This design was run with modified .lib files in place of the original ASAP7 PDK's. Gate delays, capacitances and power were changed (see the excerpt below), so these are not the results of the original ASAP7. The PDK's .lef, .gds and wire RC files are unchanged.

--- config.mk ---
export PLATFORM = asap7
export DESIGN_NAME = instr_encoder
export DESIGN_NICKNAME = d
export VERILOG_FILES = /design/src/rtl/instr_encoder_pkg.sv /design/src/rtl/instr_encoder_imm_packer.sv /design/src/rtl/instr_encoder.sv
export SDC_FILE = /design/constraint.sdc
export NUM_CORES = 1
export LEC_CHECK = 0
export ABC_AREA = 1
export BUFFER_PORTS_ARGS = -buffer_cell BUFx2_ASAP7_75t_R
export CAP_MARGIN = 15
export CORE_ASPECT_RATIO = 2
export CORE_MARGIN = 1
export CORE_UTILIZATION = 49
export CORNER = TC
export CTS_CLUSTER_DIAMETER = 40
export DETAILED_ROUTE_END_ITERATION = 6
export GPL_TIMING_DRIVEN = 0
export PLACE_DENSITY_LB_ADDON = 0.3
export SYNTH_ARGS = -nofsm -noshare
export SYNTH_HDL_FRONTEND = slang
export SYNTH_SLANG_ARGS = --single-unit
export TC_NLDM_LIB_FILES = /design/modified/asap7sc7p5t_AO_RVT_TT_nldm_211120.lib /design/modified/asap7sc7p5t_INVBUF_RVT_TT_nldm_220122.lib /design/modified/asap7sc7p5t_OA_RVT_TT_nldm_211120.lib /design/modified/asap7sc7p5t_SIMPLE_RVT_TT_nldm_211120.lib /design/modified/asap7sc7p5t_SEQ_RVT_TT_nldm_220123.lib
export TNS_END_PERCENT = 30
--- constraint.sdc ---
# times in ps, capacitances in fF
create_clock -name clk -period 160 [get_ports clk]
set_input_delay 16 -clock clk [delete_from_list [all_inputs] [get_ports clk]]
set_output_delay 16 -clock clk [all_outputs]
set_load 1 [all_outputs]
--- src/rtl/instr_encoder_pkg.sv ---
// instr_encoder shared types: command classes, opcodes, FSM states.
// Optional macro INSTR_ENC_CHECK_EN enables command range checking.
package instr_encoder_pkg;

  typedef enum logic [3:0] {
    CLS_R      = 4'd0,
    CLS_IALU   = 4'd1,
    CLS_LOAD   = 4'd2,
    CLS_STORE  = 4'd3,
    CLS_BRANCH = 4'd4,
    CLS_JAL    = 4'd5,
    CLS_JALR   = 4'd6,
    CLS_LUI    = 4'd7,
    CLS_AUIPC  = 4'd8,
    CLS_SYSTEM = 4'd9
  } cmd_class_e;

  typedef enum logic [1:0] {
    ST_IDLE,
    ST_RUN,
    ST_FLUSH,
    ST_DONE
  } state_e;

  localparam logic [6:0] OP_R      = 7'b0110011;
  localparam logic [6:0] OP_IALU   = 7'b0010011;
  localparam logic [6:0] OP_LOAD   = 7'b0000011;
  localparam logic [6:0] OP_STORE  = 7'b0100011;
  localparam logic [6:0] OP_BRANCH = 7'b1100011;
  localparam logic [6:0] OP_JAL    = 7'b1101111;
  localparam logic [6:0] OP_JALR   = 7'b1100111;
  localparam logic [6:0] OP_LUI    = 7'b0110111;
  localparam logic [6:0] OP_AUIPC  = 7'b0010111;
  localparam logic [6:0] OP_SYSTEM = 7'b1110011;

  localparam logic [31:0] NOP = 32'h0000_0013;

  // True when v is representable as an n-bit two's complement value.
  function automatic logic fits_signed(
    input logic [31:0] v,
    input int unsigned n
  );
    logic [31:0] hi;
    hi = 32'($signed(v) >>> (n - 1));
    return (hi == '0) || (hi == '1);
  endfunction

endpackage

--- src/rtl/instr_encoder_imm_packer.sv ---
// Places a command immediate into its RV32I bit positions.
// INSTR_ENC_CHECK_EN adds a class/range fault flag; otherwise it is 0.
module instr_encoder_imm_packer
  import instr_encoder_pkg::*;
(
  input  logic [3:0]  i_class,
  input  logic [2:0]  i_funct3,
  input  logic        i_f7b5,
  input  logic [31:0] i_imm,
  output logic [31:0] o_imm_bits,
  output logic        o_fault
);

  // Scatter immediate bits per instruction format.
  always_comb begin
    o_imm_bits = '0;
    unique case (cmd_class_e'(i_class))
      CLS_IALU: begin
        if (i_funct3 == 3'b001 || i_funct3 == 3'b101)
          o_imm_bits[31:20] = {1'b0, i_f7b5, 5'b0, i_imm[4:0]};
        else
          o_imm_bits[31:20] = i_imm[11:0];
      end
      CLS_LOAD, CLS_JALR, CLS_SYSTEM:
        o_imm_bits[31:20] = i_imm[11:0];
      CLS_STORE: begin
        o_imm_bits[31:25] = i_imm[11:5];
        o_imm_bits[11:7]  = i_imm[4:0];
      end
      CLS_BRANCH: begin
        o_imm_bits[31:25] = {i_imm[12], i_imm[10:5]};
        o_imm_bits[11:7]  = {i_imm[4:1], i_imm[11]};
      end
      CLS_JAL:
        o_imm_bits[31:12] = {i_imm[20], i_imm[10:1],
                             i_imm[11], i_imm[19:12]};
      CLS_LUI, CLS_AUIPC:
        o_imm_bits[31:12] = i_imm[31:12];
      default: o_imm_bits = '0;
    endcase
  end

`ifdef INSTR_ENC_CHECK_EN
  // Flag illegal classes and immediates that do not fit the format.
  always_comb begin
    o_fault = 1'b0;
    unique case (cmd_class_e'(i_class))
      CLS_IALU, CLS_LOAD, CLS_JALR, CLS_STORE:
        o_fault = ~fits_signed(i_imm, 12);
      CLS_BRANCH:
        o_fault = ~fits_signed(i_imm, 13) | i_imm[0];
      CLS_JAL:
        o_fault = ~fits_signed(i_imm, 21) | i_imm[0];
      CLS_LUI, CLS_AUIPC:
        o_fault = |i_imm[11:0];
      CLS_R, CLS_SYSTEM:
        o_fault = 1'b0;
      default: o_fault = 1'b1;
    endcase
  end
`else
  assign o_fault = 1'b0;
`endif

endmodule

--- src/rtl/instr_encoder.sv ---
// RV32I field-level encoder writing consecutive instruction words.
// Optional macro INSTR_ENC_CHECK_EN rejects illegal/out-of-range commands.
module instr_encoder
  import instr_encoder_pkg::*;
#(
  parameter int AW    = 10,
  parameter int DEPTH = 1024
) (
  input  logic          clk,
  input  logic          rst_n,
  input  logic          start,
  input  logic [AW-1:0] base_addr,
  input  logic          cmd_valid,
  output logic          cmd_ready,
  input  logic [3:0]    cmd_class,
  input  logic [2:0]    cmd_funct3,
  input  logic          cmd_f7b5,
  input  logic [4:0]    cmd_rd,
  input  logic [4:0]    cmd_rs1,
  input  logic [4:0]    cmd_rs2,
  input  logic [31:0]   cmd_imm,
  input  logic          cmd_last,
  output logic          imem_we,
  output logic [AW-1:0] imem_addr,
  output logic [31:0]   imem_wdata,
  output logic          busy,
  output logic          done,
  output logic          err,
  output logic [AW:0]   count
);

  localparam logic [AW:0] LP_DEPTH = (AW + 1)'(DEPTH);

  state_e        r_state;
  state_e        w_state_nxt;
  logic          r_ready;
  logic          w_ready_nxt;
  logic          r_we;
  logic [AW-1:0] r_addr;
  logic [AW-1:0] r_waddr;
  logic [31:0]   r_wdata;
  logic          r_err;
  logic [AW:0]   r_count;
  logic [AW:0]   w_count_nxt;
  logic          w_start;
  logic          w_hs;
  logic          w_wr;
  logic          w_fault;
  logic          w_ovf;
  logic [31:0]   w_imm;
  logic [31:0]   w_word;

  assign w_start = (r_state == ST_IDLE) & start;
  assign w_hs    = r_ready & cmd_valid;
  assign w_wr    = w_hs & ~w_fault;
  assign w_ovf   = (r_state == ST_RUN) & (r_count == LP_DEPTH);

  instr_encoder_imm_packer u_imm (
    .i_class    (cmd_class),
    .i_funct3   (cmd_funct3),
    .i_f7b5     (cmd_f7b5),
    .i_imm      (cmd_imm),
    .o_imm_bits (w_imm),
    .o_fault    (w_fault)
  );

  // Assemble the full word; fields unused by a format stay zero.
  always_comb begin
    w_word = NOP;
    unique case (cmd_class_e'(cmd_class))
      CLS_R:
        w_word = {1'b0, cmd_f7b5, 5'b0, cmd_rs2, cmd_rs1,
                  cmd_funct3, cmd_rd, OP_R};
      CLS_IALU:
        w_word = w_imm | {12'b0, cmd_rs1, cmd_funct3,
                          cmd_rd, OP_IALU};
      CLS_LOAD:
        w_word = w_imm | {12'b0, cmd_rs1, cmd_funct3,
                          cmd_rd, OP_LOAD};
      CLS_JALR:
        w_word = w_imm | {12'b0, cmd_rs1, cmd_funct3,
                          cmd_rd, OP_JALR};
      CLS_STORE:
        w_word = w_imm | {7'b0, cmd_rs2, cmd_rs1,
                          cmd_funct3, 5'b0, OP_STORE};
      CLS_BRANCH:
        w_word = w_imm | {7'b0, cmd_rs2, cmd_rs1,
                          cmd_funct3, 5'b0, OP_BRANCH};
      CLS_JAL:
        w_word = w_imm | {20'b0, cmd_rd, OP_JAL};
      CLS_LUI:
        w_word = w_imm | {20'b0, cmd_rd, OP_LUI};
      CLS_AUIPC:
        w_word = w_imm | {20'b0, cmd_rd, OP_AUIPC};
      CLS_SYSTEM:
        w_word = w_imm | {25'b0, OP_SYSTEM};
      default: w_word = NOP;
    endcase
  end

  // Next state, next count and the registered ready it implies.
  always_comb begin
    w_state_nxt = r_state;
    w_count_nxt = r_count;
    if (w_start)
      w_count_nxt = '0;
    else if (w_wr)
      w_count_nxt = r_count + 1'b1;
    unique case (r_state)
      ST_IDLE:  if (start) w_state_nxt = ST_RUN;
      ST_RUN: begin
        if (w_hs & cmd_last)
          w_state_nxt = ST_FLUSH;
        else if (w_ovf)
          w_state_nxt = ST_DONE;
      end
      ST_FLUSH: w_state_nxt = ST_DONE;
      ST_DONE:  w_state_nxt = ST_IDLE;
      default:  w_state_nxt = ST_IDLE;
    endcase
    w_ready_nxt = (w_state_nxt == ST_RUN) &
                  (w_count_nxt < LP_DEPTH);
  end

  // FSM state, ready and word counter.
  always_ff @(posedge clk or negedge rst_n) begin
    if (!rst_n) begin
      r_state <= ST_IDLE;
      r_ready <= 1'b0;
      r_count <= '0;
    end else begin
      r_state <= w_state_nxt;
      r_ready <= w_ready_nxt;
      r_count <= w_count_nxt;
    end
  end

  // Write stage: one-cycle strobe with the word and its address.
  always_ff @(posedge clk or negedge rst_n) begin
    if (!rst_n) begin
      r_we    <= 1'b0;
      r_wdata <= '0;
      r_waddr <= '0;
    end else begin
      r_we <= w_wr;
      if (w_wr) begin
        r_wdata <= w_word;
        r_waddr <= r_addr;
      end
    end
  end

  // Session address pointer; wraps naturally at 2^AW.
  always_ff @(posedge clk or negedge rst_n) begin
    if (!rst_n)
      r_addr <= '0;
    else if (w_start)
      r_addr <= base_addr;
    else if (w_wr)
      r_addr <= r_addr + 1'b1;
  end

  // Sticky error, cleared only when a new session opens.
  always_ff @(posedge clk or negedge rst_n) begin
    if (!rst_n)
      r_err <= 1'b0;
    else if (w_start)
      r_err <= 1'b0;
    else if ((w_hs & w_fault) | w_ovf)
      r_err <= 1'b1;
  end

  assign cmd_ready  = r_ready;
  assign imem_we    = r_we;
  assign imem_addr  = r_waddr;
  assign imem_wdata = r_wdata;
  assign busy       = (r_state == ST_RUN) | (r_state == ST_FLUSH);
  assign done       = (r_state == ST_DONE);
  assign err        = r_err;
  assign count      = r_count;

endmodule

--- asap7_excerpts/config.mk ---
# Some lines of asap7/config.mk
# A value set with ?= is a default, which the design's own settings replace.
export DONT_USE_CELLS          = *x1p*_ASAP7* *xp*_ASAP7*
export DONT_USE_CELLS          += SDF* ICG*
export MIN_ROUTING_LAYER       ?= M2
export MIN_CLK_ROUTING_LAYER   ?= M4
export MAX_ROUTING_LAYER       ?= M7
--- asap7_excerpts/tech.lef ---
# Some lines of asap7/lef/asap7_tech_1x_201209.lef
LAYER M1
  TYPE ROUTING ;
  DIRECTION VERTICAL ;
  PITCH 0.036 ;
  WIDTH 0.018 ;
END M1
LAYER M2
  TYPE ROUTING ;
  DIRECTION HORIZONTAL ;
  WIDTH 0.018 ;
  PITCH 0.045 0.036 ;
END M2
LAYER M3
  TYPE ROUTING ;
  DIRECTION VERTICAL ;
  PITCH 0.036 ;
  WIDTH 0.018 ;
END M3
LAYER M4
  TYPE ROUTING ;
  DIRECTION HORIZONTAL ;
  PITCH 0.048 ;
  WIDTH 0.024 ;
END M4
LAYER M5
  TYPE ROUTING ;
  DIRECTION VERTICAL ;
  PITCH 0.048 ;
  WIDTH 0.024 ;
END M5
LAYER M6
  TYPE ROUTING ;
  DIRECTION HORIZONTAL ;
  PITCH 0.064 ;
  WIDTH 0.032 ;
END M6
LAYER M7
  TYPE ROUTING ;
  DIRECTION VERTICAL ;
  PITCH 0.064 ;
  WIDTH 0.032 ;
  TYPE ROUTING ;
  DIRECTION VERTICAL ;
END M7
# Some lines of asap7/lef/asap7sc7p5t_28_R_1x_220121a.lef
SITE asap7sc7p5t
  CLASS CORE ;
  SIZE 0.054 BY 0.270 ;
END asap7sc7p5t
--- asap7_excerpts/setRC.tcl ---
# Some lines of asap7/setRC.tcl
# kohm/um and fF/um, for estimates until the routed wires are extracted.
set_layer_rc -layer M2 -resistance 4.62311E-02 -capacitance 1.84542E-01
set_layer_rc -layer M3 -resistance 3.63251E-02 -capacitance 1.53955E-01
set_layer_rc -layer M4 -resistance 2.03083E-02 -capacitance 1.89434E-01
set_layer_rc -layer M5 -resistance 1.93005E-02 -capacitance 1.71593E-01
set_layer_rc -layer M6 -resistance 1.18619E-02 -capacitance 1.76146E-01
set_layer_rc -layer M7 -resistance 1.25311E-02 -capacitance 1.47030E-01
set_wire_rc -signal -resistance 3.23151E-02 -capacitance 1.73323E-01
set_wire_rc -clock -resistance 5.13971E-02 -capacitance 1.44549E-01
--- asap7_excerpts/modified/cells.lib ---
/* modified .lib: these are not the original PDK's values */
/* An excerpt, not the whole library; the values are the modified ones that the flow read. Cells:
   for some kinds of gate, the type with the most total area after synthesis of run 1. It also
   covers part of the worst setup path after layout of run 1. Delay tables are given for some arcs
   of that path, cut to the rows and columns near its slews and loads. Further tables are examples,
   with their first few index points only. Units and nominal conditions, the same in each file, are
   given once. Other cells, attributes and tables are omitted. */
/* /design/modified/asap7sc7p5t_AO_RVT_TT_nldm_211120.lib (modified) */
library (asap7sc7p5t_AO_RVT_TT_nldm_211120) {
  delay_model : table_lookup;
  capacitive_load_unit (1,ff);
  leakage_power_unit : "1pW";
  time_unit : "1ps";
  voltage_unit : "1V";
  nom_voltage : 0.7;
  lu_table_template (delay_template_7x7_x1) {
    variable_1 : input_net_transition;
    variable_2 : total_output_net_capacitance;
  }
  cell (AOI21x1_ASAP7_75t_R) {
    area : 0.11664;
    leakage_power () {
      value : 185.36;
    }
    pin (Y) {
      direction : output;
      function : "(!A1 * !B) + (!A2 * !B)";
      timing () {
        related_pin : "A1";
        timing_sense : negative_unate;
        timing_type : combinational;
        cell_rise (delay_template_7x7_x1) {
          index_1 ("5, 10, 20");
          index_2 ("0.36, 0.72, 1.44");
          values ( \
            "8.63519, 10.2501, 13.3531", \
            "9.95327, 11.5528, 14.6744", \
            "11.9199, 13.8455, 17.3144" \
          );
        }
      }
    }
    pin (A1) {
      direction : input;
      capacitance : 1.15702;
      rise_capacitance : 1.14278;
      fall_capacitance : 1.15702;
    }
    pin (A2) {
      direction : input;
      capacitance : 1.00182;
      rise_capacitance : 1.00182;
      fall_capacitance : 1.00096;
    }
    pin (B) {
      direction : input;
      capacitance : 1.17974;
      rise_capacitance : 1.17974;
      fall_capacitance : 1.1777;
    }
  }
}
/* /design/modified/asap7sc7p5t_INVBUF_RVT_TT_nldm_220122.lib (modified) */
library (asap7sc7p5t_INVBUF_RVT_TT_nldm_211120) {
  lu_table_template (delay_template_7x7_x1) {
    variable_1 : input_net_transition;
    variable_2 : total_output_net_capacitance;
  }
  power_lut_template (power_template_7x7_x1) {
    variable_1 : input_transition_time;
    variable_2 : total_output_net_capacitance;
  }
  cell (BUFx6f_ASAP7_75t_R) {
    area : 0.1458;
    leakage_power () {
      value : 761.246;
    }
    pin (Y) {
      direction : output;
      function : "A";
      timing () {
        related_pin : "A";
        timing_sense : positive_unate;
        timing_type : combinational;
        cell_fall (delay_template_7x7_x1) {
          index_1 ("10, 20, 40");
          index_2 ("5.76, 11.52, 23.04");
          values ( \
            "13.1579, 15.6444, 20.0806", \
            "15.4961, 17.9828, 22.4085", \
            "19.5375, 22.1107, 26.5726" \
          );
        }
      }
    }
    pin (A) {
      direction : input;
      capacitance : 1.45547;
      rise_capacitance : 1.45404;
      fall_capacitance : 1.45547;
    }
  }
  cell (INVx1_ASAP7_75t_R) {
    area : 0.04374;
    leakage_power () {
      value : 65.9949;
    }
    pin (Y) {
      direction : output;
      function : "!A";
      internal_power () {
        related_pin : "A";
        rise_power (power_template_7x7_x1) {
          index_1 ("5, 10");
          index_2 ("0.72, 1.44");
          values ( \
            "0.126439, 0.129747", \
            "0.120886, 0.124008" \
          );
        }
      }
    }
    pin (A) {
      direction : input;
      capacitance : 0.743914;
      rise_capacitance : 0.743914;
      fall_capacitance : 0.743576;
    }
  }
  cell (INVx3_ASAP7_75t_R) {
    area : 0.0729;
    pin (Y) {
      direction : output;
      function : "!A";
      timing () {
        related_pin : "A";
        timing_sense : negative_unate;
        timing_type : combinational;
        cell_rise (delay_template_7x7_x1) {
          index_1 ("20, 40");
          index_2 ("2.88, 5.76");
          values ( \
            "9.8383, 13.3309", \
            "13.3244, 18.0994" \
          );
        }
      }
    }
    pin (A) {
      direction : input;
      capacitance : 2.12023;
      rise_capacitance : 2.11889;
      fall_capacitance : 2.12023;
    }
  }
}
/* /design/modified/asap7sc7p5t_OA_RVT_TT_nldm_211120.lib (modified) */
library (asap7sc7p5t_OA_RVT_TT_nldm_211120) {
  lu_table_template (delay_template_7x7_x1) {
    variable_1 : input_net_transition;
    variable_2 : total_output_net_capacitance;
  }
  power_lut_template (power_template_7x7_x1) {
    variable_1 : input_transition_time;
    variable_2 : total_output_net_capacitance;
  }
  cell (OAI21x1_ASAP7_75t_R) {
    area : 0.11664;
    leakage_power () {
      value : 184.912;
    }
    pin (Y) {
      direction : output;
      function : "(!A1 * !A2) + (!B)";
      timing () {
        related_pin : "A1";
        timing_sense : negative_unate;
        timing_type : combinational;
        cell_rise (delay_template_7x7_x1) {
          index_1 ("5, 10");
          index_2 ("0.72, 1.44");
          values ( \
            "9.40176, 11.9951", \
            "10.7822, 13.4016" \
          );
        }
      }
      internal_power () {
        related_pin : "B";
        when : "(!A1 * A2)";
        rise_power (power_template_7x7_x1) {
          index_1 ("5, 10");
          index_2 ("0.72, 1.44, 2.88");
          values ( \
            "0.227811, 0.230258, 0.234189", \
            "0.221175, 0.225606, 0.227217" \
          );
        }
      }
    }
    pin (A1) {
      direction : input;
      capacitance : 1.07903;
      rise_capacitance : 1.07903;
      fall_capacitance : 1.06414;
    }
    pin (A2) {
      direction : input;
      capacitance : 0.923922;
      rise_capacitance : 0.923922;
      fall_capacitance : 0.923849;
    }
    pin (B) {
      direction : input;
      capacitance : 1.21317;
      rise_capacitance : 1.21109;
      fall_capacitance : 1.21317;
    }
  }
}
/* /design/modified/asap7sc7p5t_SIMPLE_RVT_TT_nldm_211120.lib (modified) */
library (asap7sc7p5t_SIMPLE_RVT_TT_nldm_211120) {
  lu_table_template (delay_template_7x7_x1) {
    variable_1 : input_net_transition;
    variable_2 : total_output_net_capacitance;
  }
  cell (AND2x2_ASAP7_75t_R) {
    area : 0.08748;
    leakage_power () {
      value : 229.173;
    }
    pin (Y) {
      direction : output;
      function : "(A * B)";
    }
    pin (A) {
      direction : input;
      capacitance : 0.555825;
      rise_capacitance : 0.555825;
      fall_capacitance : 0.540618;
    }
    pin (B) {
      direction : input;
      capacitance : 0.60527;
      rise_capacitance : 0.604929;
      fall_capacitance : 0.60527;
    }
  }
  cell (AND3x2_ASAP7_75t_R) {
    area : 0.10206;
    pin (Y) {
      direction : output;
      function : "(A * B * C)";
      timing () {
        related_pin : "C";
        timing_sense : positive_unate;
        timing_type : combinational;
        cell_rise (delay_template_7x7_x1) {
          index_1 ("5, 10, 20");
          index_2 ("1.44, 2.88, 5.76");
          values ( \
            "28.4728, 32.6831, 39.7317", \
            "29.4697, 33.7003, 40.7189", \
            "31.2282, 35.4503, 42.4822" \
          );
        }
      }
    }
    pin (A) {
      direction : input;
      capacitance : 0.679027;
      rise_capacitance : 0.677541;
      fall_capacitance : 0.679027;
    }
    pin (B) {
      direction : input;
      capacitance : 0.633426;
      rise_capacitance : 0.633426;
      fall_capacitance : 0.620274;
    }
    pin (C) {
      direction : input;
      capacitance : 0.671731;
      rise_capacitance : 0.671731;
      fall_capacitance : 0.657646;
    }
  }
  cell (NAND2x1_ASAP7_75t_R) {
    area : 0.08748;
    leakage_power () {
      value : 87.5861;
    }
    pin (Y) {
      direction : output;
      function : "(!A) + (!B)";
      timing () {
        related_pin : "B";
        timing_sense : negative_unate;
        timing_type : combinational;
        cell_rise (delay_template_7x7_x1) {
          index_1 ("5, 10, 20, 40");
          index_2 ("0.72, 1.44");
          values ( \
            "7.74548, 10.564", \
            "9.34904, 12.1151", \
            "12.2437, 15.4375", \
            "16.3538, 20.7113" \
          );
        }
      }
    }
    pin (A) {
      direction : input;
      capacitance : 1.16842;
      rise_capacitance : 1.16842;
      fall_capacitance : 1.12569;
    }
    pin (B) {
      direction : input;
      capacitance : 1.16859;
      rise_capacitance : 1.16683;
      fall_capacitance : 1.16859;
    }
  }
  cell (NOR2x1_ASAP7_75t_R) {
    area : 0.08748;
    leakage_power () {
      value : 115.709;
    }
    pin (Y) {
      direction : output;
      function : "(!A * !B)";
      timing () {
        related_pin : "A";
        timing_sense : negative_unate;
        timing_type : combinational;
        cell_rise (delay_template_7x7_x1) {
          index_1 ("5, 10, 20");
          index_2 ("0.72, 1.44");
          values ( \
            "9.21118, 11.9957", \
            "10.7035, 13.51", \
            "13.0728, 16.1957" \
          );
        }
      }
    }
    pin (A) {
      direction : input;
      capacitance : 0.831129;
      rise_capacitance : 0.799907;
      fall_capacitance : 0.831129;
    }
    pin (B) {
      direction : input;
      capacitance : 0.844259;
      rise_capacitance : 0.844259;
      fall_capacitance : 0.842209;
    }
  }
  cell (OR3x1_ASAP7_75t_R) {
    area : 0.08748;
    leakage_power () {
      value : 162.998;
    }
    pin (Y) {
      direction : output;
      function : "(A) + (B) + (C)";
      timing () {
        related_pin : "B";
        timing_sense : positive_unate;
        timing_type : combinational;
        cell_fall (delay_template_7x7_x1) {
          index_1 ("10, 20, 40");
          index_2 ("1.44, 2.88, 5.76");
          values ( \
            "17.3643, 20.5708, 26.1289", \
            "18.6587, 21.8633, 27.4223", \
            "21.1017, 24.3326, 29.9097" \
          );
        }
      }
    }
    pin (A) {
      direction : input;
      capacitance : 0.615169;
      rise_capacitance : 0.615169;
      fall_capacitance : 0.612988;
    }
    pin (B) {
      direction : input;
      capacitance : 0.575184;
      rise_capacitance : 0.563413;
      fall_capacitance : 0.575184;
    }
    pin (C) {
      direction : input;
      capacitance : 0.575482;
      rise_capacitance : 0.562612;
      fall_capacitance : 0.575482;
    }
  }
  cell (TIEHIx1_ASAP7_75t_R) {
    area : 0.04374;
    leakage_power () {
      value : 1.56076;
    }
    pin (H) {
      direction : output;
      function : "1";
    }
  }
  cell (XOR2x2_ASAP7_75t_R) {
    area : 0.16038;
    leakage_power () {
      value : 330.227;
    }
    pin (Y) {
      direction : output;
      function : "(A * !B) + (!A * B)";
      timing () {
        related_pin : "A";
        timing_sense : positive_unate;
        timing_type : combinational;
        when : "!B";
        cell_rise (delay_template_7x7_x1) {
          index_1 ("5, 10, 20");
          index_2 ("1.44, 2.88, 5.76");
          values ( \
            "17.9179, 20.9567, 26.1647", \
            "18.8562, 21.893, 27.1009", \
            "20.5961, 23.6186, 28.8084" \
          );
        }
      }
    }
    pin (A) {
      direction : input;
      capacitance : 1.05896;
      rise_capacitance : 0.965019;
      fall_capacitance : 1.05896;
    }
    pin (B) {
      direction : input;
      capacitance : 1.11784;
      rise_capacitance : 1.11784;
      fall_capacitance : 1.10899;
    }
  }
}
/* /design/modified/asap7sc7p5t_SEQ_RVT_TT_nldm_220123.lib (modified) */
library (asap7sc7p5t_SEQ_RVT_TT_nldm_220123) {
  lu_table_template (delay_template_7x7) {
    variable_1 : input_net_transition;
    variable_2 : total_output_net_capacitance;
  }
  power_lut_template (passive_power_template_7x1) {
    variable_1 : input_transition_time;
  }
  cell (DFFASRHQNx1_ASAP7_75t_R) {
    area : 0.37908;
    leakage_power () {
      value : 294.326;
    }
    pin (QN) {
      direction : output;
      function : "IQN";
      timing () {
        related_pin : "CLK";
        timing_sense : non_unate;
        timing_type : rising_edge;
        cell_fall (delay_template_7x7) {
          index_1 ("5, 10, 20, 40");
          index_2 ("1.44, 2.88, 5.76");
          values ( \
            "42.4371, 49.0678, 58.8711", \
            "43.6963, 50.3301, 60.1334", \
            "46.1483, 52.7835, 62.5885", \
            "50.2838, 56.9209, 66.7289" \
          );
        }
      }
    }
    pin (CLK) {
      direction : input;
      capacitance : 0.513818;
      rise_capacitance : 0.513818;
      fall_capacitance : 0.511817;
      internal_power () {
        when : "(!D * !RESETN * !SETN * !QN)";
        rise_power (passive_power_template_7x1) {
          index_1 ("5, 10");
          values ( \
            "0.170889, 0.169029" \
          );
        }
      }
    }
    pin (D) {
      direction : input;
      capacitance : 0.623464;
      rise_capacitance : 0.623464;
      fall_capacitance : 0.620218;
    }
    pin (RESETN) {
      direction : input;
      capacitance : 0.821167;
      rise_capacitance : 0.821167;
      fall_capacitance : 0.81843;
    }
    pin (SETN) {
      direction : input;
      capacitance : 1.19819;
      rise_capacitance : 1.19574;
      fall_capacitance : 1.19819;
    }
    ff (IQN,IQNN) {
      clear : "!SETN";
      clocked_on : "CLK";
      next_state : "!D";
      preset : "!RESETN";
    }
  }
}
Results with the modified .lib:
## After elaboration in Yosys (flattened, before gate mapping)

Index checks and enable logic that the tools add are counted.

- Flip-flop bits (word level): 68
- Bits in latches: 0
- Bits in writable memories: 0
- Memory bits (read-only): 0
- Bits of input ports: 70
- Output and inout bits: 58
- Logic and storage cells: 66
- Memories: 0

- $add $sub $neg: 2
- Multipliers: 0
- Divide/modulo/power cells: 0
- $lt $le $gt $ge: 1
- Equal/unequal tests: 16
- Shift-type cells: 0
- Mux-type cells: 16
- Bitwise operators: 14
- Reduce and logical (&&, ||, !) cells: 9

Operators with widths:

| cell | count |
|---|---|
| 32-bit case mux with 10 select lines | 1 |
| 32-bit by 12-bit bitwise OR with 32-bit output | 3 |
| 32-bit by 20-bit bitwise OR with 32-bit output | 3 |
| 32-bit by 25-bit bitwise OR with 32-bit output | 2 |
| 7-bit case mux with 5 select lines | 1 |
| 11-bit two-way mux | 2 |
| 10-bit two-way mux | 2 |
| 5-bit case mux with 4 select lines | 1 |
| 4-bit by 3-bit == test with 1-bit output (second input constant) | 4 |
| 12-bit two-way mux | 1 |
| 11-bit by 1-bit adder with 11-bit output (second input constant) | 1 |
| 11-bit == test (second input constant) | 1 |
| 11-bit less-than comparator (second input constant) | 1 |
| 10-bit by 1-bit adder with 10-bit output (second input constant) | 1 |
| 5-bit case mux with 2 select lines | 1 |
| 4-bit by 2-bit == test with 1-bit output (second input constant) | 2 |
| 4-bit == test (second input constant) | 2 |
| 8-bit two-way mux | 1 |
| 2-bit case mux with 4 select lines | 1 |
| 2-bit two-way mux | 3 |
| 3-bit OR reduction | 2 |
| 1-bit bitwise AND | 5 |
| 2-bit by 1-bit == test with 1-bit output (second input constant) | 2 |
| 2-bit == test (second input constant) | 2 |
| 11 further kinds | 13 |

## Logic depth before layout (Yosys ltp)

Gate-level depths: netlist of run 1.

- Depth in word-level cells: 7
- Depth in mapped cells: 9

## By module

Synthesis of run 1 repeated with hierarchy kept, for this count alone.

- Cells, all modules: 580
- Area, all modules: 69.474 µm²

By module, submodules not included:

| module | times used | cells each | area an instance (µm²) |
|---|---|---|---|
| instr_encoder | 1 | 466 | 59.049 |
| instr_encoder_imm_packer | 1 | 114 | 10.425 |

## Worst setup path before layout of run 1

No wires, ideal clock.

- Kind: register to register
- From: register r_ready, in the netlist cmd_ready
- To: register r_count[5], in the netlist count[5]
- Library setup time: 14.6 ps
- Data arrival time: 165.0 ps
- Data required time: 145.4 ps
- Path slack: -19.6 ps
- Cell stages (with the launch flop): 8
- Path buffers: 1
- Period minus slack after synthesis: 179.6 ps
- Path through: DFFASRHQNx1 INVx3 NAND2x2 BUFx4f OR3x1 OR3x1 NAND2x1 AND3x2

- Word-level cells in the longest chain between the ends: 3

RTL lines:

| item | RTL line | source |
|---|---|---|
| from (decl) | instr_encoder.sv:36 | `logic r_ready;` |
| from (signal assigned) | instr_encoder.sv:133 | `r_ready <= w_ready_nxt;` |
| 1-bit bitwise AND | instr_encoder.sv:54 | `assign w_hs = r_ready & cmd_valid;` |
| 11-bit two-way mux | instr_encoder.sv:107 | `else if (w_wr)` |
| 11-bit two-way mux | instr_encoder.sv:105 | `if (w_start)` |
| to (signal assigned) | instr_encoder.sv:134 | `r_count <= w_count_nxt;` |
| to (decl) | instr_encoder.sv:43 | `logic [AW:0] r_count;` |

Every way passes these cells.
A chain may end at the register's enable or synchronous reset.

## Final worst setup path of run 1

Ends and elaborated chain as after synthesis.

## The excerpt's cells in the synthesized netlist of run 1

Instances and area:

| library cell | count | area (µm²) |
|---|---|---|
| DFFASRHQNx1 | 67 | 25.398 |
| OAI21x1 | 57 | 6.648 |
| INVx1 | 110 | 4.811 |
| NOR2x1 | 50 | 4.374 |
| NAND2x1 | 33 | 2.887 |
| OR3x1 | 29 | 2.537 |
| AOI21x1 | 20 | 2.333 |
| BUFx6f | 5 | 0.729 |
| XOR2x2 | 4 | 0.642 |
| AND2x2 | 6 | 0.525 |
| INVx3 | 4 | 0.292 |
| AND3x2 | 1 | 0.102 |
| TIEHIx1 | 1 | 0.044 |
| types not in the excerpt (17) | 100 | 10.541 |
| total | 487 | 61.863 |

## Slew, load and delay along the final worst setup path of run 1

Extracted parasitics: loads include the wires, and delays are computed at the effective capacitance, not at the whole load.

- Kind: register to register
- Clock arrival at the launching flip-flop: 42.7 ps

Arc by arc:

| library cell | timing arc | transitions | wire delay to the input (ps) | input transition (ps) | load capacitance (fF) | cell delay (ps) | arrival at the output (ps) |
|---|---|---|---|---|---|---|---|
| DFFASRHQNx1 | CLK->QN | rise->fall | 0.0 | 17.9 | 3.63 | 54.7 | 97.4 |
| INVx3 | A->Y | fall->rise | 0.3 | 32.3 | 3.22 | 12.3 | 110.1 |
| NAND2x2 | A->Y | rise->fall | 0.4 | 14.3 | 3.24 | 11.2 | 121.7 |
| BUFx6f | A->Y | fall->fall | 0.4 | 13.7 | 9.93 | 14.7 | 136.8 |
| OR3x1 | A->Y | fall->fall | 0.9 | 12.5 | 1.63 | 17.2 | 154.9 |
| OR3x1 | B->Y | fall->fall | 0.2 | 10.0 | 2.30 | 19.2 | 174.2 |
| NAND2x1 | B->Y | fall->rise | 0.3 | 12.8 | 0.73 | 10.2 | 184.6 |
| AND3x2 | C->Y | rise->rise | 0.1 | 18.2 | 0.72 | 28.8 | 213.5 |

- Data arrival time: 213.6 ps
- Data required time: 189.0 ps
- Path slack: -24.5 ps

Results with the modified .lib:
==> flow_metrics.tcl, run 1 <==
set metrics [dict create \
    synth.distinct_cells 30 \
    core_um2 123.5 \
    p_switching_mw 1.093 \
    die_x_um 9.945 \
    worstMarginPinSlew_ps 232.4 \
    dpl_worst_slack_ps -25.20 \
    portBuffers 126 \
    first_pass_iters 4 \
    detail_route.wl_per_cell_um 1.668 \
    worst_ep_required_time_ps 189 \
    drv_slew 0 \
    netlist_area_um2 61.86 \
    relSlewSlack 0.2737 \
    cap_violations 0 \
    cts_buffers 9 \
    cts_tree "done" \
    synth.area.top_cells "DFFASRHQNx1 (41%), OAI21x1 (11%), INVx1 (7.8%)" \
    grt-ovfl-total 0 \
    finalSetupViolCount 66 \
    nNetsFinal 820 \
    area_growth_pct 38.89 \
    power.internal_mw 1.387 \
    fp-row-count 58 \
    seq_area_frac_synth 0.4106 \
    layout_common_cells "BUFx2 (168), INVx1 (109), DFFASRHQNx1 (67), TIEHIx1 (67), OAI21x1 (57)" \
    grtUsageTotal 0.1026 \
    synth_area_leader_cell "DFFASRHQNx1" \
    crit_chain "INVx3, NAND2x2, BUFx6f, OR3x1, OR3x1, NAND2x1, AND3x2" \
    setup_ws_ps -24.51 \
    finalClockSkew_ps 3.745 \
    violations "setup timing" \
    final.period_utilization 1.153 \
    clockRootBuffer "BUFx4" \
    hold_class "in -> reg" \
    fin_tns_setup_ps -992.2 \
    endpoint_kind "register" \
    cp_max_fo 8 \
    hold_viol 0 \
    synth_seq_cells 67 \
    drt-initial-drc-count 76 \
    io_pins 128 \
    diodes 0 \
    min_period_ps 184.5 \
    grt_pass1_wl_mm 2.350 \
    final_common_cell "BUFx2" \
    synth_ff_type "DFFASRHQNx1" \
    drive_gt1_frac 0.3682 \
    drcViolationCount 0 \
    timing.fmax_mhz 5420 \
    design_area_um2 85.92 \
    p_leak_nw 93.08 \
    grt_setup_unrepaired "true" \
    clkPwrFrac 0.200 \
    swShare 0.4406 \
    first_global_vias 5059 \
    critical_path_class "reg -> reg" \
    combPwrFrac 0.540 \
    ir_drop_mv 7.837 \
    syn_inst 487 \
    htreeDepth 3 \
    clock_sinks 67 \
    grt_max_degree 68 \
    hold_slack_ps 1.006 \
    avgViaCountPerCell 5.774 \
    insertion_delay_ps 43 \
    start_kind "register" \
    clock_path_buffers 2 \
    dieArea_um2 177.9 \
    dpl.hpwl_mm 1.121 \
    critPathMaxStageDelay_ps 55 \
    ant_nets 0 \
    cpMostUsedCell "OR3x1" \
    gp_congestion 0.5621 \
    slowest_stage "DFFASRHQNx1" \
    start_util 0.5011 \
    routed_wl_mm 1.453 \
    die_y_um 17.89 \
    clkTransAtPathRegs_ps 18 \
    outcome "complete, but fails checks" \
    finalPower_mw 2.480 \
    placed_area_um2 77.62 \
    ys_warn_count 1 \
    power_density_nw_per_um2 28860 \
    syn_area_per_cell_um2 0.1270 \
    pwr-share-seq 0.260 \
    synthArstFlopShare 1.000 \
    synth_top_area_frac 0.4106 \
    worstPathArrival_ps 214 \
    vias 5029 \
]
-- worst max-delay path: cells and delay by family, from the launching register on --
family	cells	cell delay, ps
buffers and inverters	2	27
flip-flops	1	55
AND/OR/NAND/NOR	5	87
-- worst paths after layout --
path                            depth (start not counted)       endpoint  slack [ps]          start
worst max register to register                          7       count[5]         -25      cmd_ready
worst max-delay path                                    7       count[5]         -25      cmd_ready
max in group asynchronous                               1  imem_wdata[3]          93          rst_n
worst min-delay path                                    4      cmd_ready           1          start
min in group asynchronous                               1      r_addr[8]          13          rst_n
worst min register to register                          1  imem_wdata[1]          44  imem_wdata[1]
-- synth_stat cells (all sizes together) (5+ instances only) --
| cell type | number |
|---|---|
| AOI21 | 20 |
| NAND2 | 40 |
| INV | 121 |
| AO21 | 21 |
| AND3 | 7 |
| OR3 | 30 |
| OR2 | 5 |
| BUF | 19 |
| DFFASRHQN | 67 |
| OR4 | 10 |
| OAI21 | 57 |
| NOR2 | 53 |
| AOI22 | 9 |
| OA21 | 6 |
| AND2 | 6 |
-- sequential cells by signal (all words and copies together), names as in the netlist --
name and flops:
imem_we 1, r_addr 10, err 1, cmd_ready 1
r_state 2, imem_wdata 31, count 11, imem_addr 10
-- power groups by stage --
stage	clock [mW]	combinational (mW)	sequential, mW
2_1_floorplan	0	0.869	0.632
3_3_place_gp	0	1.18	0.648
3_5_place_dp	0	1.19	0.654
4_1_cts	0.498	1.31	0.643
5_1_grt	0.513	1.41	0.658
6_report	0.496	1.34	0.644
-- metrics by stage --
stage	util	instances
floorplan	-	553
global placement	0.6287	795
detailed placement	0.6287	795
CTS	0.6878	865
global route	0.6959	871
finish	0.6959	871
-- layout make-up --
type	instances	area, um2
fillers	701	37.54
repair buffers	186	14.11
well taps	116	3.383
inverters	121	5.570
flip-flops and latches	67	25.40
plain buffers	19	2.537
multi-input cells	279	29.45
tie cells	67	2.931
clock buffers	14	2.377
clock inverters	2	0.1604
-- routing by layer --
| layer | GRT usage | wire length [um] | up-vias |
|---|---|---|---|
| M3 | 0.2380 | 812 | 284 |
| M1 | - | - | 1976 |
| M7 | 0 | 0 | - |
| M2 | 0.1877 | 441 | 2695 |
| M5 | 0.03688 | 70 | 0 |
| M4 | 0.03259 | 129 | 74 |
| M6 | 0 | 0 | 0 |
-- cell families (layout without fill, tap and decap cells) --
group	count (synthesis)	after routing	share of synthesized area
compound gates	120	120	0.2218
xor+xnor	7	7	0.01815
buf+inv	140	342	0.1204
flops	67	67	0.4106
other cells	1	67	0.0007070
simple gates	152	152	0.2284
-- what timing repair did --
| item | 4_1_cts | 5_1_grt |
|---|---|---|
| setup buffers | 15 | 4 |
| gates resized for setup | 17 | 11 |
| endpoints found under the hold margin | 20 | 2 |
| pin swaps | 13 | 22 |
| hold buffers | 39 | 2 |
| endpoints found under the setup margin | 65 | 66 |
Note: power is estimated with default switching activity, not from simulation.
==> inputs of run 2 (changes only) <==
Settings changed: CAP_MARGIN 15 to default, PLACE_DENSITY from default to 0.78, PLACE_DENSITY_LB_ADDON 0.3 to default.
Results with the modified .lib:
==> run 2 against run 1 <==
  * Utilization up 3.4 points
  * Die area unchanged
  * First-iteration DRC count up 16%
  * Non-clock buffer count is 21 higher
  * Sequential power grew 2%
  * Worst hold slack hardly changed
  * The run still ends with setup timing unresolved
  * Critical path depth grew 1
  * Register-to-register slack about the same
==> flow_metrics.tcl, run 2 (synthesized netlist as in run 1, its figures left out) <==
set metrics [dict create \
    setup_ws_ps -24.40 \
    final_common_cell "BUFx2" \
    drive_gt1_frac 0.4034 \
    dieArea_um2 177.9 \
    endpoint_kind "register" \
    core_um2 123.5 \
    clock_sinks 67 \
    multiInputGateArea_um2 30.18 \
    outcome "complete, but fails checks" \
    clock_path_buffers 2 \
    reg2reg_depth 8 \
    hold_viol 0 \
    finalSetupViolCount 65 \
    start_kind "register" \
    placed_area_um2 77.62 \
    hp-start "cmd_funct3[0]" \
    crit_chain "INVx3, NAND2x2, BUFx6f, BUFx12f, BUFx12f, OAI21x1, AO21x1, OA21x2" \
    stdcell_count 892 \
    cp_max_fo 7 \
    worstMarginPinSlew_ps 235.8 \
    htreeDepth 3 \
    vias 5233 \
    worstPathArrival_ps 215 \
    first_global_vias 5217 \
    detail_route.wl_per_cell_um 1.772 \
    finalClockSkew_ps 3.849 \
    ant_nets 0 \
    ff2ff_setup_slack_ps -24 \
    crit_family "flip-flops" \
    fin_tns_setup_ps -916.5 \
    fp-row-count 58 \
    grt-ovfl-total 0 \
    min_period_ps 184.4 \
    timing.rr.start "cmd_ready" \
    violations "setup timing" \
    grt_max_degree 68 \
    diodes 0 \
    power_density_nw_per_um2 28900 \
    m4_length_um 125 \
    area_growth_pct 45.60 \
    clkTransAtPathRegs_ps 18 \
    grt_pass1_wl_mm 2.452 \
    final.period_utilization 1.153 \
    p_leak_nw 106.2 \
    start_util 0.5011 \
    hold_class "in -> reg" \
    r2r-end "r_addr[2]" \
    nNetsFinal 841 \
    drt-initial-drc-count 88 \
    grt_setup_unrepaired "true" \
    dpl_worst_slack_ps -26.90 \
    hold_depth 4 \
    clockRootBuffer "BUFx4" \
    insertion_delay_ps 43 \
    io_pins 128 \
    n_fill_cell 647 \
    relSlewSlack 0.2630 \
    first_pass_iters 3 \
    die_x_um 9.945 \
    routed_wl_mm 1.581 \
    holdPathEnd "imem_wdata[12]" \
    dp_cells 795 \
    worst_ep_required_time_ps 190 \
    layout_common_cells "BUFx2 (168), INVx1 (108), DFFASRHQNx1 (67), TIEHIx1 (67), OAI21x1 (57)" \
    die_y_um 17.89 \
    path_buf_inv 4 \
    dpl.hpwl_mm 1.140 \
    finalPower_mw 2.603 \
    route.m3.wl_um 914 \
    portBuffers 126 \
    grtUsageTotal 0.1081 \
    cap_violations 0 \
    slowest_stage "DFFASRHQNx1" \
    seq_area_um2 25.40 \
    critical_path_class "reg -> reg" \
    gp_congestion 0.5665 \
    cpMostUsedCell "BUFx12f" \
    design_area_um2 90.08 \
    largest_reg_flops 31 \
    critPathMaxStageDelay_ps 53 \
    ir_drop_mv 9.014 \
    cts_buffers 9 \
    drcViolationCount 0 \
    drv_slew 0 \
    cts_tree "done" \
    timing.fmax_mhz 5423 \
    m2_length_um 459 \
    avgViaCountPerCell 5.867 \
]
## run 2: changes by cell type in the layout (fill, tap and decap cells not counted), sizes merged
cell / change
BUF: +20
INV: +1
## run 2: metrics by stage
stage | hold slack [ps] | util
after floorplan | 0.5512 | -
after global placement | 33.28 | 0.6287
after detailed placement | 33.72 | 0.6287
after CTS | 0.4969 | 0.7128
after global routing | 0.4588 | 0.7296
final | 1.041 | 0.7296
## run 2: timing repair
| item | in CTS | in global routing |
|---|---|---|
| hold buffers | 40 | 0 |
| gates cloned | 6 | 1 |
| pin swaps | 29 | 19 |
| setup endpoints to repair | 65 | 66 |
| resized for setup | 57 | 18 |
| setup buffers | 22 | 12 |
| hold endpoints to repair | 20 | 0 |
## run 2: metal layers
layer	global-route usage	up-vias
M1	-	2018
M2	0.1916	2832
M3	0.2579	294
M4	0.02777	87
M5	0.04288	2
M6	0	0
M7	0	-
## run 2: how the worst max path moves through the flow
stage | start | end | cells after the start
2_1_floorplan | cmd_ready | count[5] | 7
3_3_place_gp | cmd_ready | count[5] | 7
3_5_place_dp | cmd_ready | imem_wdata[31] | 6
4_1_cts | count[0] | count[5] | 6
5_1_grt | cmd_ready | count[5] | 7
6_report | cmd_ready | r_addr[2] | 8
## run 2: cell type report
| type | count | area share |
|---|---|---|
| multi-input combinational | 279 | 0.3351 |
| inverter | 121 | 0.06167 |
| clock buffer | 13 | 0.01716 |
| buffer | 19 | 0.03626 |
| clock inverter | 3 | 0.002590 |
| sequential | 67 | 0.2820 |
| tie | 67 | 0.03253 |
| tap | 116 | 0.03755 |
| timing repair buffer | 207 | 0.1952 |
## run 2: where the power goes
part | switching, mW | internal (mW)
logic | 0.795 | 0.779
clock network | 0.201 | 0.174
registers | 0.170 | 0.485
total | 1.17 | 1.44
## run 2: worst register-to-register path, stage delays in order (launching register included)
cell	delay, ps
DFFASRHQNx1	53
INVx3	12
NAND2x2	11
BUFx6f	15
BUFx12f	14
BUFx12f	14
OAI21x1	14
AO21x1	20
OA21x2	19
==> inputs of run 3 (changes only) <==
Settings changed: CORE_UTILIZATION 49 to 50, SYNTH_HIERARCHICAL from default to 1, SYNTH_MINIMUM_KEEP_SIZE from default to 0.
Results with the modified .lib:
==> run 3 against run 2 <==
  * The flow still finishes with violations (setup timing)
  * Final area is 1.8% higher
  * Clock-buffer cell count increased by 2
  * Die area up 8.3%
  * Critical path depth decreased by 2
  * First-iteration DRC count shrank 9.1%
  * Non-clock buffer count fell by 27
  * Synthesized cell count up 19%
  * Critical endpoint is now imem_wdata[11]
  * Largest cell class unchanged
==> flow_metrics.tcl, run 3 <==
set metrics [dict create \
    grtUsageTotal 0.1089 \
    drive_gt1_frac 0.3564 \
    nNetsFinal 904 \
    endpoint_kind "register" \
    final_util 0.6737 \
    placed_area_um2 85.51 \
    route.m3.wl_um 968 \
    layout_common_cells "BUFx2 (157), INVx1 (137), DFFASRHQNx1 (67), TIEHIx1 (67), OAI21x1 (56)" \
    detail_route.wl_per_cell_um 1.734 \
    syn_inst 578 \
    avgViaCountPerCell 5.858 \
    vias 5630 \
    m4_length_um 114 \
    worstPathArrival_ps 199 \
    fin_tns_setup_ps -152.5 \
    insertion_delay_ps 42 \
    hold_viol 0 \
    n_fill_cell 773 \
    gp_congestion 0.5985 \
    critPathMaxStageDelay_ps 47 \
    slowest_stage "DFFASRHQNx1" \
    dieArea_um2 192.6 \
    routed_wl_mm 1.666 \
    clock_path_buffers 2 \
    die_x_um 10.33 \
    hold_depth 4 \
    cap_violations 0 \
    multiInputGateArea_um2 35.02 \
    largest_reg_flops 31 \
    cts_buffers 9 \
    diodes 0 \
    dp_cells 898 \
    crit_family "buffers and inverters" \
    path_buf_inv 3 \
    drv_slew 0 \
    ir_drop_mv 9.129 \
    start_kind "register" \
    grt_max_degree 68 \
    ant_nets 0 \
    setup_ws_ps -10.30 \
    final.period_utilization 1.064 \
    grt_setup_unrepaired "true" \
    crit_chain "OR3x2, BUFx4f, BUFx4f, NAND2x1, OAI21x1, INVx1" \
    worst-path-stages 6 \
    critical_path_class "reg -> reg" \
    htreeDepth 3 \
    grt_pass1_wl_mm 2.664 \
    area_growth_pct 32.24 \
    grt-ovfl-total 0 \
    dpl.hpwl_mm 1.334 \
    clock_sinks 67 \
    finalPower_mw 2.247 \
    netlist_area_um2 69.33 \
    io_pins 128 \
    p_leak_nw 102.7 \
    first_pass_iters 4 \
    cp_max_fo 10 \
    worstMarginPinSlew_ps 232.1 \
    relSlewSlack 0.2747 \
    cpMostUsedCell "BUFx4f" \
    highest_layer "M5" \
    final_common_cell "BUFx2" \
    reg2reg_depth 6 \
    clockRootBuffer "BUFx4" \
    worst_ep_required_time_ps 188 \
    min_period_ps 170.3 \
    first_global_vias 5781 \
    timing.fmax_mhz 5872 \
    power_density_nw_per_um2 24510 \
    seq_area_um2 25.40 \
    finalSetupViolCount 36 \
    cts_tree "done" \
    ys_warn_count 33 \
    hold_class "in -> reg" \
    portBuffers 127 \
    finalClockSkew_ps 2.758 \
    clkTransAtPathRegs_ps 15 \
    start_util 0.5095 \
    drcViolationCount 0 \
    violations "setup timing" \
    stdcell_count 961 \
    outcome "complete, but fails checks" \
    design_area_um2 91.68 \
    drt-initial-drc-count 80 \
    core_um2 136.1 \
    m2_length_um 461 \
    syn_area_per_cell_um2 0.1199 \
    fp-row-count 61 \
    die_y_um 18.65 \
]
run 3: cell types whose count changed in the layout (fill, tap and decap cells not counted), sizes merged, moves of 3 or more:
cell	previous run	this run
NAND2	40	53
AOI21	20	32
OR2	5	19
AO22	3	7
OA21	6	17
INV	124	148
AO32	0	3
AOI22	9	1
NOR2	53	65
TIELO	0	6
BUF	239	214
run 3: final cells by class:
class / count / share of cell area
buffer: 25 / 0.03212
clock buffer: 15 / 0.01813
clock inverter: 1 / 0.0007952
inverter: 147 / 0.07252
multi-input combinational: 337 / 0.3820
sequential: 67 / 0.2770
tap: 122 / 0.03880
tie: 73 / 0.03483
timing repair buffer: 174 / 0.1438
run 3: timing repair:
| action | CTS | global route |
|---|---|---|
| hold buffers | 19 | 0 |
| endpoints found under the setup margin | 64 | 55 |
| cloned | 1 | 0 |
| pin swaps | 8 | 14 |
| endpoints found under the hold margin | 13 | 0 |
| setup buffers | 20 | 7 |
| resized for setup | 13 | 6 |
run 3: worst paths after layout:
check                         startpoint              to  slack (ps)
setup / recovery               cmd_ready  imem_wdata[11]         -10
hold / removal              base_addr[0]       r_addr[0]           3
setup reg to reg               cmd_ready  imem_wdata[11]         -10
hold reg to reg            imem_wdata[2]   imem_wdata[2]          44
max in group asynchronous          rst_n        count[3]          90
min in group asynchronous          rst_n    imem_addr[0]          17
run 3: worst min-delay path, delay by kind of cell:
kind / cells / cell delay, ps
buf+inv: 3 / 28
compound gates: 1 / 11
run 3: layer usage:
| layer | GRT usage | vias up |
|---|---|---|
| M3 | 0.2659 | 324 |
| M5 | 0.05510 | 0 |
| M4 | 0.02565 | 105 |
| M1 | - | 2225 |
| M7 | 0 | - |
| M6 | 0 | 0 |
| M2 | 0.1775 | 2976 |
run 3: per-stage QoR:
step	hold WS (ps)	setup WS, ps
after floorplan	0.5512	-13.23
after global placement	32.75	-27.25
after detailed placement	32.59	-30.65
after CTS	0.5677	-9.446
after global routing	1.183	-14.64
final	2.526	-10.30
run 3: report_power, final:
part | total, mW | leakage, nW | internal (mW) | switching [mW]
Sequential | 0.588 | 11.5 | 0.473 | 0.115
Combinational | 1.30 | 87.4 | 0.586 | 0.711
Clock | 0.362 | 3.81 | 0.174 | 0.188
